### src/rtl/shift_test_sequencer.sv
// Shift-path test sequencer: loads LFSR test words into the shift-out stage, handshakes a
// write then a read through the shift controller, and scores each returned word.
`timescale 1ns/1ps
module shift_test_sequencer #(
    parameter int LOAD_PULSE_CYCLES = 3,
    parameter int TIMEOUT_CYCLES    = 1023
) (
    input  logic        clk,
    input  logic        n_reset,
    input  logic        start,
    input  logic [31:0] pattern_seed,
    input  logic [7:0]  num_words,
    output logic [31:0] load_data,
    output logic        load_data_clk,
    output logic        write_go,
    input  logic        write_ready,
    output logic        read_go,
    input  logic        read_ready,
    input  logic [31:0] read_data,
    output logic        busy,
    output logic        done,
    output logic        pass,
    output logic        timeout,
    output logic [7:0]  error_count,
    output logic [31:0] last_bad_data
);

    typedef enum logic [2:0] {IDLE, LOAD, WGO, WWAIT, RGO, RWAIT, CHECK, DONE} state_t;

    localparam logic [31:0] DEFAULT_SEED = 32'h8F8F_8FE1;
    localparam logic [31:0] LFSR_TAPS    = 32'h8020_0003;
    localparam logic [3:0]  PULSE_LAST   = 4'(LOAD_PULSE_CYCLES - 1);
    localparam logic [15:0] WAIT_LAST    = 16'(TIMEOUT_CYCLES - 1);

    state_t      state_q;
    logic [31:0] pattern_q;
    logic [31:0] pattern_d;
    logic [7:0]  words_q;
    logic [3:0]  pulse_q;
    logic [15:0] wait_q;
    logic [7:0]  error_count_q;
    logic [31:0] last_bad_q;
    logic        timeout_q;
    logic        load_clk_q;
    logic        write_go_q;
    logic        read_go_q;
    logic        wait_expired;

    always_comb begin
        pattern_d = {1'b0, pattern_q[31:1]} ^ (pattern_q[0] ? LFSR_TAPS : 32'h0);
    end

    assign wait_expired = (wait_q == WAIT_LAST);

    // NOTE: sequential state uses non-blocking assignments only, so every register in this
    // block sees the pre-edge value of every other register regardless of statement order.
    always_ff @(posedge clk or negedge n_reset) begin
        if (!n_reset) begin
            state_q       <= IDLE;
            pattern_q     <= '0;
            words_q       <= '0;
            pulse_q       <= '0;
            wait_q        <= '0;
            error_count_q <= '0;
            last_bad_q    <= '0;
            timeout_q     <= 1'b0;
            load_clk_q    <= 1'b0;
            write_go_q    <= 1'b0;
            read_go_q     <= 1'b0;
        end else begin
            // Only the handshake-wait branches count up; any other path, including a state
            // change, leaves the wait counter cleared.
            wait_q <= '0;
            unique case (state_q)
                IDLE, DONE: begin
                    if (start) begin
                        pattern_q     <= (pattern_seed == 32'h0) ? DEFAULT_SEED : pattern_seed;
                        words_q       <= num_words;
                        error_count_q <= '0;
                        last_bad_q    <= '0;
                        timeout_q     <= 1'b0;
                        pulse_q       <= '0;
                        if (num_words == 8'h0) begin
                            state_q <= DONE;
                        end else begin
                            state_q    <= LOAD;
                            load_clk_q <= 1'b1;
                        end
                    end
                end
                LOAD: begin
                    if (load_clk_q) begin
                        if (pulse_q == PULSE_LAST) load_clk_q <= 1'b0;
                        else                       pulse_q    <= pulse_q + 4'd1;
                    end else begin
                        state_q    <= WGO;
                        write_go_q <= 1'b1;
                    end
                end
                WGO: begin
                    if (!write_ready) begin
                        write_go_q <= 1'b0;
                        state_q    <= WWAIT;
                    end else if (wait_expired) begin
                        timeout_q  <= 1'b1;
                        write_go_q <= 1'b0;
                        read_go_q  <= 1'b0;
                        state_q    <= DONE;
                    end else begin
                        wait_q <= wait_q + 16'd1;
                    end
                end
                WWAIT: begin
                    if (write_ready) begin
                        read_go_q <= 1'b1;
                        state_q   <= RGO;
                    end else if (wait_expired) begin
                        timeout_q  <= 1'b1;
                        write_go_q <= 1'b0;
                        read_go_q  <= 1'b0;
                        state_q    <= DONE;
                    end else begin
                        wait_q <= wait_q + 16'd1;
                    end
                end
                RGO: begin
                    if (!read_ready) begin
                        read_go_q <= 1'b0;
                        state_q   <= RWAIT;
                    end else if (wait_expired) begin
                        timeout_q  <= 1'b1;
                        write_go_q <= 1'b0;
                        read_go_q  <= 1'b0;
                        state_q    <= DONE;
                    end else begin
                        wait_q <= wait_q + 16'd1;
                    end
                end
                RWAIT: begin
                    if (read_ready) begin
                        state_q <= CHECK;
                    end else if (wait_expired) begin
                        timeout_q  <= 1'b1;
                        write_go_q <= 1'b0;
                        read_go_q  <= 1'b0;
                        state_q    <= DONE;
                    end else begin
                        wait_q <= wait_q + 16'd1;
                    end
                end
                CHECK: begin
                    if (read_data != pattern_q) begin
                        if (error_count_q != 8'hFF) error_count_q <= error_count_q + 8'd1;
                        last_bad_q <= read_data;
                    end
                    pattern_q <= pattern_d;
                    words_q   <= words_q - 8'd1;
                    pulse_q   <= '0;
                    if (words_q == 8'd1) begin
                        state_q <= DONE;
                    end else begin
                        state_q    <= LOAD;
                        load_clk_q <= 1'b1;
                    end
                end
            endcase
        end
    end

    assign busy          = (state_q != IDLE) && (state_q != DONE);
    assign done          = (state_q == DONE);
    assign pass          = done && (error_count_q == 8'h0) && !timeout_q;
    assign timeout       = timeout_q;
    assign error_count   = error_count_q;
    assign last_bad_data = last_bad_q;
    assign load_data     = busy ? pattern_q : 32'h0;
    assign load_data_clk = load_clk_q;
    assign write_go      = write_go_q;
    assign read_go       = read_go_q;

endmodule

### config.mk
export PLATFORM = asap7
export DESIGN_NAME = shift_test_sequencer
export DESIGN_NICKNAME = d
export VERILOG_FILES = /design/src/rtl/shift_test_sequencer.sv
export SDC_FILE = /design/constraint.sdc
export NUM_CORES = 1
export LEC_CHECK = 0
export BUFFER_PORTS_ARGS = -buffer_cell BUFx4_ASAP7_75t_R
export CAP_MARGIN = 20
export CORE_MARGIN = 0.5
export CORE_UTILIZATION = 50
export CORNER = TC
export CTS_BUF_LIST = BUFx8_ASAP7_75t_R
export CTS_CLUSTER_DIAMETER = 20
export DETAILED_ROUTE_END_ITERATION = 10
export PLACE_DENSITY_LB_ADDON = 0.08
export REMOVE_ABC_BUFFERS = 1
export SETUP_SLACK_MARGIN = 30.0
export SLEW_MARGIN = 10
export SYNTH_ARGS = -nofsm -noshare
export SYNTH_HDL_FRONTEND = slang
export SYNTH_SLANG_ARGS = --single-unit
export TNS_END_PERCENT = 100
### constraint.sdc
# times in ps, capacitances in fF
create_clock -name clk -period 790 [get_ports clk]
set_input_delay 39.5 -clock clk [delete_from_list [all_inputs] [get_ports clk]]
set_output_delay 39.5 -clock clk [all_outputs]
set_load 5 [all_outputs]
Word-level counts from Yosys, hierarchy flattened
Index checks and enable logic that the tools add are counted.

storage, ports and cells
  word-level logic and storage cells = 125
  input port bits = 77
  bits in registers = 107
  output and inout bits = 79

cells by class
  reductions and logical operators = 24
  bitwise gates (word level) = 1
  add/subtract/negate cells = 4
  multiplexer cells = 60
  equality and inequality tests = 25

operators by type and width
  cell                     number
  $mux W32                 6
  $pmux W32 S2             2
  $mux W16                 5
  $pmux W16 S4             1
  $logic_not A32 Y1        1
  $mux W8                  4
  $ne A32 B32 Y1           1
  $pmux W8 S2              2
  $xor A31 B32 Y32         1
  $mux W3                  9
  $ne A2 B2 Y1 const B     12
  $mux W1                  22
  $pmux W3 S7              1
  $add A16 B1 Y16 const B  1
  $eq A16 B10 Y1 const B   1
  $logic_not A8 Y1         2
  $eq A3 B3 Y1 const B     4
  $mux W4                  3
  $pmux W4 S3              1
  $reduce_and A4 Y1        3
  $pmux W1 S5              2
  $reduce_bool A5 Y1       2
  $add A8 B1 Y8 const B    1
  $eq A8 B1 Y1 const B     1
  20 further kinds         26

Logic depth before layout (Yosys ltp)
Gate-level depths: netlist of run 1.

  word-level depth = 4
  mapped depth = 9

Worst setup path before layout of run 1
OpenSTA, ideal clock, no wires.

  path kind = register to register
  from = reg state_q[1]
  to = reg last_bad_q[25], in the netlist last_bad_data[25]
  data required time = 768.5 ps
  buffers on the path = 2
  arrival time = 317.6 ps
  setup slack = 450.9 ps
  stages on the path, launching flop included = 8
  clock period less this slack = 339.1 ps
  cell sequence = DFFASRHQNx1 > NOR2x1 > AND4x1 > AND5x1 > AO32x1 > BUFx3 > BUFx2 > AO32x2

on the way
  word-level cells in the longest chain between the ends = 4
  elaborated cells on any way between the ends = 9
  those cells by class = eq/ne (4); mux (1); reduce/logical (4)

RTL lines
  item                                                          line  RTL
  start: declaration                                            35    state_t state_q;
  start signal: assignment                                      59    state_q <= IDLE;
  start signal: assignment                                      84    state_q <= DONE;
  start signal: assignment                                      86    state_q <= LOAD;
  $eq A3 B3 Y1 or $logic_not A3 Y1 (tied branches)              74    unique case (state_q)
  $reduce_or A2 Y1                                              74
  $ne A2 B2 Y1 (no line) or $reduce_bool A2 Y1 (tied branches)  n/a
  $reduce_and A3 Y1 (no line)                                   n/a
  end signal: assignment                                        154   last_bad_q <= read_data;
  end: declaration                                              42    logic [31:0] last_bad_q;

Several ways; a longest one is shown, not always the timed one.
A chain may end at the register's enable or synchronous reset.

Worst setup path after layout of run 1
  from = reg state_q[1]
  to = reg words_q[7]

on the way
  word-level cells in the longest chain between the ends = 4
  elaborated cells on any way between the ends = 8
  those cells by class = eq/ne (3); mux (1); reduce/logical (4)

RTL lines
  item                                                          line  RTL
  $eq A3 B3 Y1 or $logic_not A3 Y1 (tied branches)              74
  $reduce_or A2 Y1                                              74
  $ne A2 B2 Y1 (no line) or $reduce_bool A2 Y1 (tied branches)  n/a
  $reduce_and A2 Y1 (no line)                                   n/a
  end signal: assignment                                        78    words_q <= num_words;
  end signal: assignment                                        157   words_q <= words_q - 8'd1;
  end: declaration                                              38    logic [7:0] words_q;

Several ways; a longest one is shown, not always the timed one.

==> results of run 1 <==
## power groups by stage
stage / clock [mW] / sequential (mW) / combinational, mW
5_1_grt: 0.108 / 0.299 / 0.634
6_report: 0.103 / 0.294 / 0.615
3_3_place_gp: 0 / 0.295 / 0.605
2_1_floorplan: 0 / 0.286 / 0.439
4_1_cts: 0.104 / 0.293 / 0.611
3_5_place_dp: 0 / 0.297 / 0.609
## how the worst max path moves through the flow
stage | start | to
6_report | state_q[1] | words_q[7]
3_3_place_gp | state_q[0] | last_bad_data[27]
4_1_cts | state_q[1] | words_q[7]
5_1_grt | state_q[1] | words_q[7]
2_1_floorplan | state_q[0] | last_bad_data[25]
3_5_place_dp | state_q[0] | last_bad_data[25]
## cell usage after synthesis (11+ instances only)
library cell and count:
AND2x2_ASAP7_75t_R 18, AND3x1_ASAP7_75t_R 28, AND4x1_ASAP7_75t_R 11, AO21x1_ASAP7_75t_R 29, AO32x1_ASAP7_75t_R 44, AOI21x1_ASAP7_75t_R 20, BUFx2_ASAP7_75t_R 36, DFFASRHQNx1_ASAP7_75t_R 107
INVx1_ASAP7_75t_R 94, NAND2x1_ASAP7_75t_R 29, NOR2x1_ASAP7_75t_R 47, OA211x2_ASAP7_75t_R 11, OA222x2_ASAP7_75t_R 15, OAI21x1_ASAP7_75t_R 13, OR2x2_ASAP7_75t_R 11, OR3x1_ASAP7_75t_R 18
OR4x1_ASAP7_75t_R 25, OR5x1_ASAP7_75t_R 16, XNOR2x2_ASAP7_75t_R 24, XOR2x2_ASAP7_75t_R 16
## metrics by stage
step	area [um^2]	util [%]	power (mW)
finish	120	62.5	1.01
global route	120	62.5	1.04
CTS	120	62.5	1.01
detailed placement	118	61.3	0.906
global placement	118	61.3	0.901
floorplan	98.9	-	0.725
## registers in the layout, summed over array words and instances (netlist names), 3 cells and up
register       cells
words_q            8
state_q            3
error_count        8
pulse_q            4
last_bad_data     32
wait_q            16
pattern_q         32
## cell type report
cell class / count / area [um^2]
clock buffers: 9 / 1.57
clock inverters: 7 / 0.831
fillers: 1038 / 72.1
inverters: 94 / 4.11
multi-input cells: 437 / 49.6
flip-flops and latches: 107 / 40.6
well taps: 102 / 2.97
tie cells: 107 / 4.68
repair buffers: 159 / 16.2
## worst max-delay path, cell delays in order, from the launching register on
cell	delay, ps
DFFASRHQNx1_ASAP7_75t_R	108
NOR2x1_ASAP7_75t_R	95
AND2x2_ASAP7_75t_R	123
NOR2x1_ASAP7_75t_R	156
OR3x1_ASAP7_75t_R	55
OA211x2_ASAP7_75t_R	38
## kinds of logic (layout without fill, tap and decap cells)
family                    after synthesis  count (layout)
other                                   1             107
xor gates and xnor gates               41              41
and+or+nand+nor                       213             213
DFF                                   107             107
buffers and inverters                 143             269
AOI/OAI and AO/OA                     183             183
## layer usage
metal | global-route usage (%) | vias to the layer above | wire (um) | part of all wire [%]
M1 | - | 2840 | - | -
M2 | 33.4 | 4467 | 875 | 36
M3 | 24.9 | 812 | 1170 | 48
M4 | 2.44 | 124 | 333 | 14
M5 | 3.27 | 0 | 78 | 3.2
M6 | 0 | 0 | 0 | 0
M7 | 0 | - | 0 | 0
==> impl_summary.log, run 1 <==
[metrics] status: finished clean
[metrics] leftover overflow at the end of global routing: 0
[metrics] final worst slack: ~190 ps
[metrics] PwrDens: 8400 mW/mm^2
[metrics] fraction of the mapped netlist area in adder cells: 0%
[metrics] actual transition at the worst max-transition pin: 260 ps
[metrics] Worst-Skew Late Latency: 58 ps
[metrics] post-synthesis compound-gate area fraction: between 20% and 30%
[metrics] highest ir drop seen on vdd: between 2 and 3 mV
[metrics] simple-gate share of the synthesized area: just over 20%
[metrics] kind of end point of the critical path: flip-flop
[metrics] Final TNS setup: 0 ps
[metrics] fin crit period: 598 ps
[metrics] clock tree from TritonCTS: done
[metrics] number of distinct library cells after synthesis: between 40 and 50
[metrics] total number of H-tree levels: 3
[metrics] synthesis-to-finish area growth: 22.3%
[metrics] count of final setup violators: 0
[metrics] count of antenna diodes in the layout: 0
[metrics] number of buffers added on ports: approximately 160
[metrics] number of max-slew violations in the final report: 0
[metrics] vias per cell: about 8.1
[metrics] RSZ-0062 raised after global routing: false
[metrics] Worst Path Arrival: around 650 ps
[metrics] largest net degree at the start of global routing: 68
[metrics] worst setup slack after placement: around 200 ps
[metrics] Final period util: 75.6%
[metrics] share of the yosys chip area belonging to registers: 41.2%
[metrics] placed wire-length estimate: 1.82 mm
[metrics] TritonCTS Buffers: 9
[metrics] core area: 193 um^2
[metrics] Detail Route Antenna Nets: 0
[metrics] Yosys Warn Count: 1
[metrics] number of instances in the synthesized netlist: roughly 690
[metrics] average detailed-routed wire length per instance: ~2.4 um
[metrics] Site Rows: approximately 50
[metrics] worst reg2reg path endpoint: words_q[7]
[metrics] reg-to-reg slack, setup: approximately 190 ps
[metrics] data required time of the critical path: approximately 840 ps
[metrics] vias: 8243
[metrics] number of detailed-routing iterations run before antenna repair: 4
[metrics] total die area: 226 um^2
[metrics] relative slew slack: 18.7%
[metrics] number of I/O pins: about 160
[metrics] vias in the first global route: 7424
[metrics] final hold viol count: 0
[metrics] Max Fclk: roughly 1700 MHz
[metrics] share of layout cells above drive strength 1: 32.2%
[metrics] power spent charging and discharging nets: approximately 470 uW
[metrics] number of remaining DRC errors: 0
[metrics] Setup Skew: between 4 and 5 ps
[metrics] Clk network pwr share: between 10% and 20%
[metrics] overall global routing resource usage: between 10% and 20%
[metrics] type of the worst min-delay path: in2async
[metrics] global placement routability congestion: between 0.6 and 0.7
[metrics] largest buffer count on any clock path: 2
[metrics] leakage power of the design: between 80 and 90 nW
[metrics] crit-path max FO: 64
[metrics] share of flip-flops with an asynchronous set or reset after synthesis: between 90% and 100%
[metrics] source of the worst register-to-register timing path: state_q[1]
[metrics] Main synth FF type: DFFASRHQNx1_ASAP7_75t_R
[metrics] detailed-route wire length: between 2 and 2.5 mm
[metrics] width of the chip: around 15 um
[metrics] launching element type of the critical path: flip-flop
[metrics] Worst Setup Path Type: reg2reg
[metrics] die height: around 15 um
[metrics] number of maximum-capacitance constraint violations: 0
[metrics] Syn Area/Cell: approximately 0.14 um^2
[metrics] global-route wire length before repair: roughly 3.8 mm
[metrics] number of buffers added to fix hold violations after cts: 1
[metrics] R2R cell count: 5
[metrics] post-CTS resize count: 0
[metrics] clk root buf: BUFx8_ASAP7_75t_R
[metrics] count of non-filler cells in the finished layout: 1022
[metrics] cell area after synthesis: approximately 100 um^2
[metrics] Num Clock Sinks: 107
[metrics] Gate power share: 60.8%
[metrics] Placed Cells incl. Taps: about 1000
[metrics] leading area contributor after synthesis: DFFASRHQNx1_ASAP7_75t_R
[metrics] leading cell types by total area after synthesis: DFFASRHQNx1_ASAP7_75t_R, AO32x1_ASAP7_75t_R, INVx1_ASAP7_75t_R
[metrics] internal power of the cells: around 540 uW
[metrics] Post-CTS Setup Inserts: 0
[metrics] clock edge transition at the registers on the reported setup and hold paths: ~24 ps
[metrics] number of register bits inferred by synthesis: 107
[metrics] worst slack on hold paths: roughly 5.4 ps
[metrics] XOR/XNOR Fraction of Synth Area: under 10%
[metrics] most used cells in the layout excluding fill and tap cells: BUFx4_ASAP7_75t_R, DFFASRHQNx1_ASAP7_75t_R, TIEHIx1_ASAP7_75t_R
[metrics] nets@finish: ~1000
[metrics] switching share of total power: 46.3%
[metrics] number of DRC violations after detailed-routing iteration 0: approximately 260
[metrics] initial cell density of the core: 51.1%
[metrics] leading cell type in the layout, fill and taps excluded: BUFx4_ASAP7_75t_R
[metrics] area fraction of the dominant cell type after synthesis: roughly two fifths
[metrics] fraction of power consumed by sequential logic: a little under 30%
[metrics] main combinational cell family by area after synthesis: compound AO/OA/AOI/OAI gates
Power figures use the tool's default switching activity.
==> inputs of run 2 (changes only) <==
- ABC_AREA: not set -> 1
- clock period: 790 -> 500 ps (I/O delays scaled with it)
==> impl_summary.log, run 2 <==
[metrics] chain of cells forming the critical path: INVx3 > AO21x1 > NAND2x2 > INVx2 > NOR2x1 > BUFx4
[metrics] global-route wire length before repair: 3.59 mm
[metrics] fin crit period: 435 ps
[metrics] most used cells in the layout excluding fill and tap cells: BUFx4_ASAP7_75t_R, NOR2x1_ASAP7_75t_R, NAND2x1_ASAP7_75t_R
[metrics] type of the worst min-delay path: in2async
[metrics] leading area contributor after synthesis: DFFASRHQNx1_ASAP7_75t_R
[metrics] Setup Skew: around 4.6 ps
[metrics] leading post-synthesis cells by instance count: NOR2x1_ASAP7_75t_R, NAND2x1_ASAP7_75t_R, DFFASRHQNx1_ASAP7_75t_R, INVx1_ASAP7_75t_R, OAI21x1_ASAP7_75t_R
[metrics] Yosys Warn Count: 1
[metrics] Placed Area: approximately 120 um^2
[metrics] width of the chip: about 15 um
[metrics] leading cell types by total area after synthesis: DFFASRHQNx1_ASAP7_75t_R, NOR2x1_ASAP7_75t_R, NAND2x1_ASAP7_75t_R
[metrics] TritonCTS Buffers: 9
[metrics] worst reg2reg path endpoint: pattern_q[5]
[metrics] Final TNS setup: 0 ps
[metrics] number of maximum-capacitance constraint violations: 0
[metrics] average detailed-routed wire length per instance: 1.86 um
[metrics] nets@finish: about 1100
[metrics] leftover overflow at the end of global routing: 0
[metrics] data required time of the critical path: ~480 ps
[metrics] status: finished, violations left
[metrics] number of distinct library cells after synthesis: 36
[metrics] Final period util: between 80% and 90%
[metrics] vias in the first global route: ~7400
[metrics] R2R cell count: 8
[metrics] Main synth FF type: DFFASRHQNx1_ASAP7_75t_R
[metrics] highest ir drop seen on vdd: a little under 5 mV
[metrics] number of max-slew violations in the final report: 0
[metrics] PwrDens: approximately 13000 mW/mm^2
[metrics] crit-path max FO: 38
[metrics] dominant cell by count in the synthesized netlist: NOR2x1_ASAP7_75t_R
[metrics] number of instances in the synthesized netlist: 769
[metrics] failing checks: negative hold slack
[metrics] clock edge transition at the registers on the reported setup and hold paths: roughly 20 ps
[metrics] RSZ-0062 raised after global routing: false
[metrics] fraction of power consumed by sequential logic: 25.8%
[metrics] largest buffer count on any clock path: 2
[metrics] clk root buf: BUFx8_ASAP7_75t_R
[metrics] source of the worst register-to-register timing path: state_q[2]
[metrics] count of antenna diodes in the layout: 0
[metrics] Detail Route Antenna Nets: 0
[metrics] Max Fclk: approximately 2300 MHz
[metrics] vias: about 7800
[metrics] final hold viol count: 1
[metrics] cell area after synthesis: 104 um^2
[metrics] global placement routability congestion: approximately 0.57
[metrics] post-CTS resize count: 0
[metrics] overall global routing resource usage: roughly 12%
[metrics] Site Rows: 53
[metrics] Num Clock Sinks: 107
[metrics] Clk network pwr share: 9.8%
[metrics] power spent charging and discharging nets: between 800 and 900 uW
[metrics] number of remaining DRC errors: 0
[metrics] launching element type of the critical path: flip-flop
[metrics] reg-to-reg slack, setup: a little under 70 ps
[metrics] number of detailed-routing iterations run before antenna repair: 3
[metrics] number of register bits inferred by synthesis: 107
[metrics] leading cell type in the layout, fill and taps excluded: BUFx4_ASAP7_75t_R
[metrics] number of I/O pins: 156
[metrics] Worst-Skew Late Latency: ~57 ps
[metrics] Syn Area/Cell: around 0.13 um^2
[metrics] Finished Cell Area: ~130 um^2
[metrics] vias per cell: between 6 and 7
[metrics] clock tree from TritonCTS: done
[metrics] share of the yosys chip area belonging to registers: 39.2%
[metrics] worst slack on hold paths: -0.276 ps
[metrics] critical path's slowest cell: INVx2_ASAP7_75t_R
[metrics] total die area: ~240 um^2
[metrics] total number of H-tree levels: 3
[metrics] switching share of total power: ~50%
[metrics] initial cell density of the core: between 50% and 60%
[metrics] synthesis-to-finish area growth: 26.7%
[metrics] Worst Setup Path Type: reg2out
[metrics] actual transition at the worst max-transition pin: around 200 ps
[metrics] final core utilization: 64.1%
[metrics] internal power of the cells: approximately 850 uW
[metrics] delay-heaviest family, CP: buffers and inverters
[metrics] relative slew slack: between 30% and 40%
[metrics] core area: ~200 um^2
[metrics] placed wire-length estimate: ~1.6 mm
[metrics] Worst Path Arrival: between 400 and 500 ps
[metrics] count of final setup violators: 0
[metrics] die height: ~15 um
[metrics] kind of end point of the critical path: output port
[metrics] critical path's largest stage delay: 95 ps
[metrics] number of buffers added on ports: ~160
[metrics] number of buffers and inverters on the critical path: 3
[metrics] detailed-route wire length: between 2 and 2.5 mm
[metrics] share of flip-flops with an asynchronous set or reset after synthesis: 100%
[metrics] largest net degree at the start of global routing: just under 80
[metrics] share of layout cells above drive strength 1: between 20% and 30%
[metrics] area fraction of the dominant cell type after synthesis: a little under 40%
[metrics] Gate power share: about 64%
[metrics] number of DRC violations after detailed-routing iteration 0: between 150 and 200
[metrics] leakage power of the design: around 100 nW
run 2: cell count changes after synthesis, sizes merged, moves of 11 or more:
| cell | previous run | this run |
|---|---|---|
| NAND2 | 31 | 116 |
| NOR2 | 47 | 115 |
| OAI21 | 13 | 48 |
| AO32 | 47 | 25 |
| OR4 | 26 | 6 |
| AOI21 | 20 | 37 |
| BUF | 49 | 33 |
| OR5 | 16 | 0 |
| OA222 | 15 | 0 |
| NAND3 | 0 | 11 |
run 2: how the worst max path moves through the flow:
stage | start | end | cells past startpoint
final | state_q[0] | load_data[28] | 6
after global routing | state_q[0] | load_data[21] | 6
after CTS | state_q[0] | error_count[6] | 9
after detailed placement | state_q[0] | error_count[6] | 9
after global placement | state_q[0] | error_count[6] | 9
after floorplan | state_q[2] | last_bad_data[0] | 8
run 2: logic make-up (layout without fill, tap and decap cells):
| kind of cell | count (synthesis) | count (layout) | share of synthesized area, % |
|---|---|---|---|
| AO/OA/AOI/OAI | 160 | 160 | 17.9 |
| flip-flops | 107 | 107 | 39.2 |
| AND/OR/NAND/NOR | 327 | 327 | 29.6 |
| XOR/XNOR | 37 | 37 | 5.73 |
| other | 1 | 107 | 0.0422 |
| buffers and inverters | 137 | 338 | 7.47 |
run 2: stage by stage:
step	cells	setup WS, ps	power, mW
floorplan	842	-335	1.22
global placement	1111	37.5	1.50
detailed placement	1112	33.1	1.50
CTS	1181	36.3	1.67
global route	1182	48.2	1.74
finish	1182	65.0	1.67
run 2: repair_timing:
action | 4_1_cts | 5_1_grt
setup buffers | 0 | 1
hold endpoints to repair | 53 | 0
endpoints found under the setup margin | 0 | 6
hold buffers | 53 | 0
run 2: cell type report:
type                       count  area, um^2
clock buffer                  11        1.92
tap                          106        3.09
clock inverter                 5       0.335
timing repair buffer         218        20.7
tie                          107        4.68
inverter                     104        4.67
sequential                   107        40.6
multi-input combinational    524        55.2
fill                        1156        73.6
run 2: metal layers:
metal  wire [um]  global-route usage (%)  share of wire (%)  up-vias
M2           854                    28.8                 39     4278
M5            68                    2.95                3.1        0
M1             -                       -                  -     3003
M7             0                       0                  0        -
M4           194                    2.27                8.8       98
M6             0                       0                  0        0
M3          1080                    22.7                 49      430
run 2: power groups by stage:
stage	Sequential [mW]	Combinational, mW	Clock [mW]
final	0.431	1.08	0.164
after global placement	0.437	1.06	0
after floorplan	0.421	0.804	0
after global routing	0.439	1.13	0.173
after detailed placement	0.438	1.07	0
after CTS	0.432	1.08	0.167
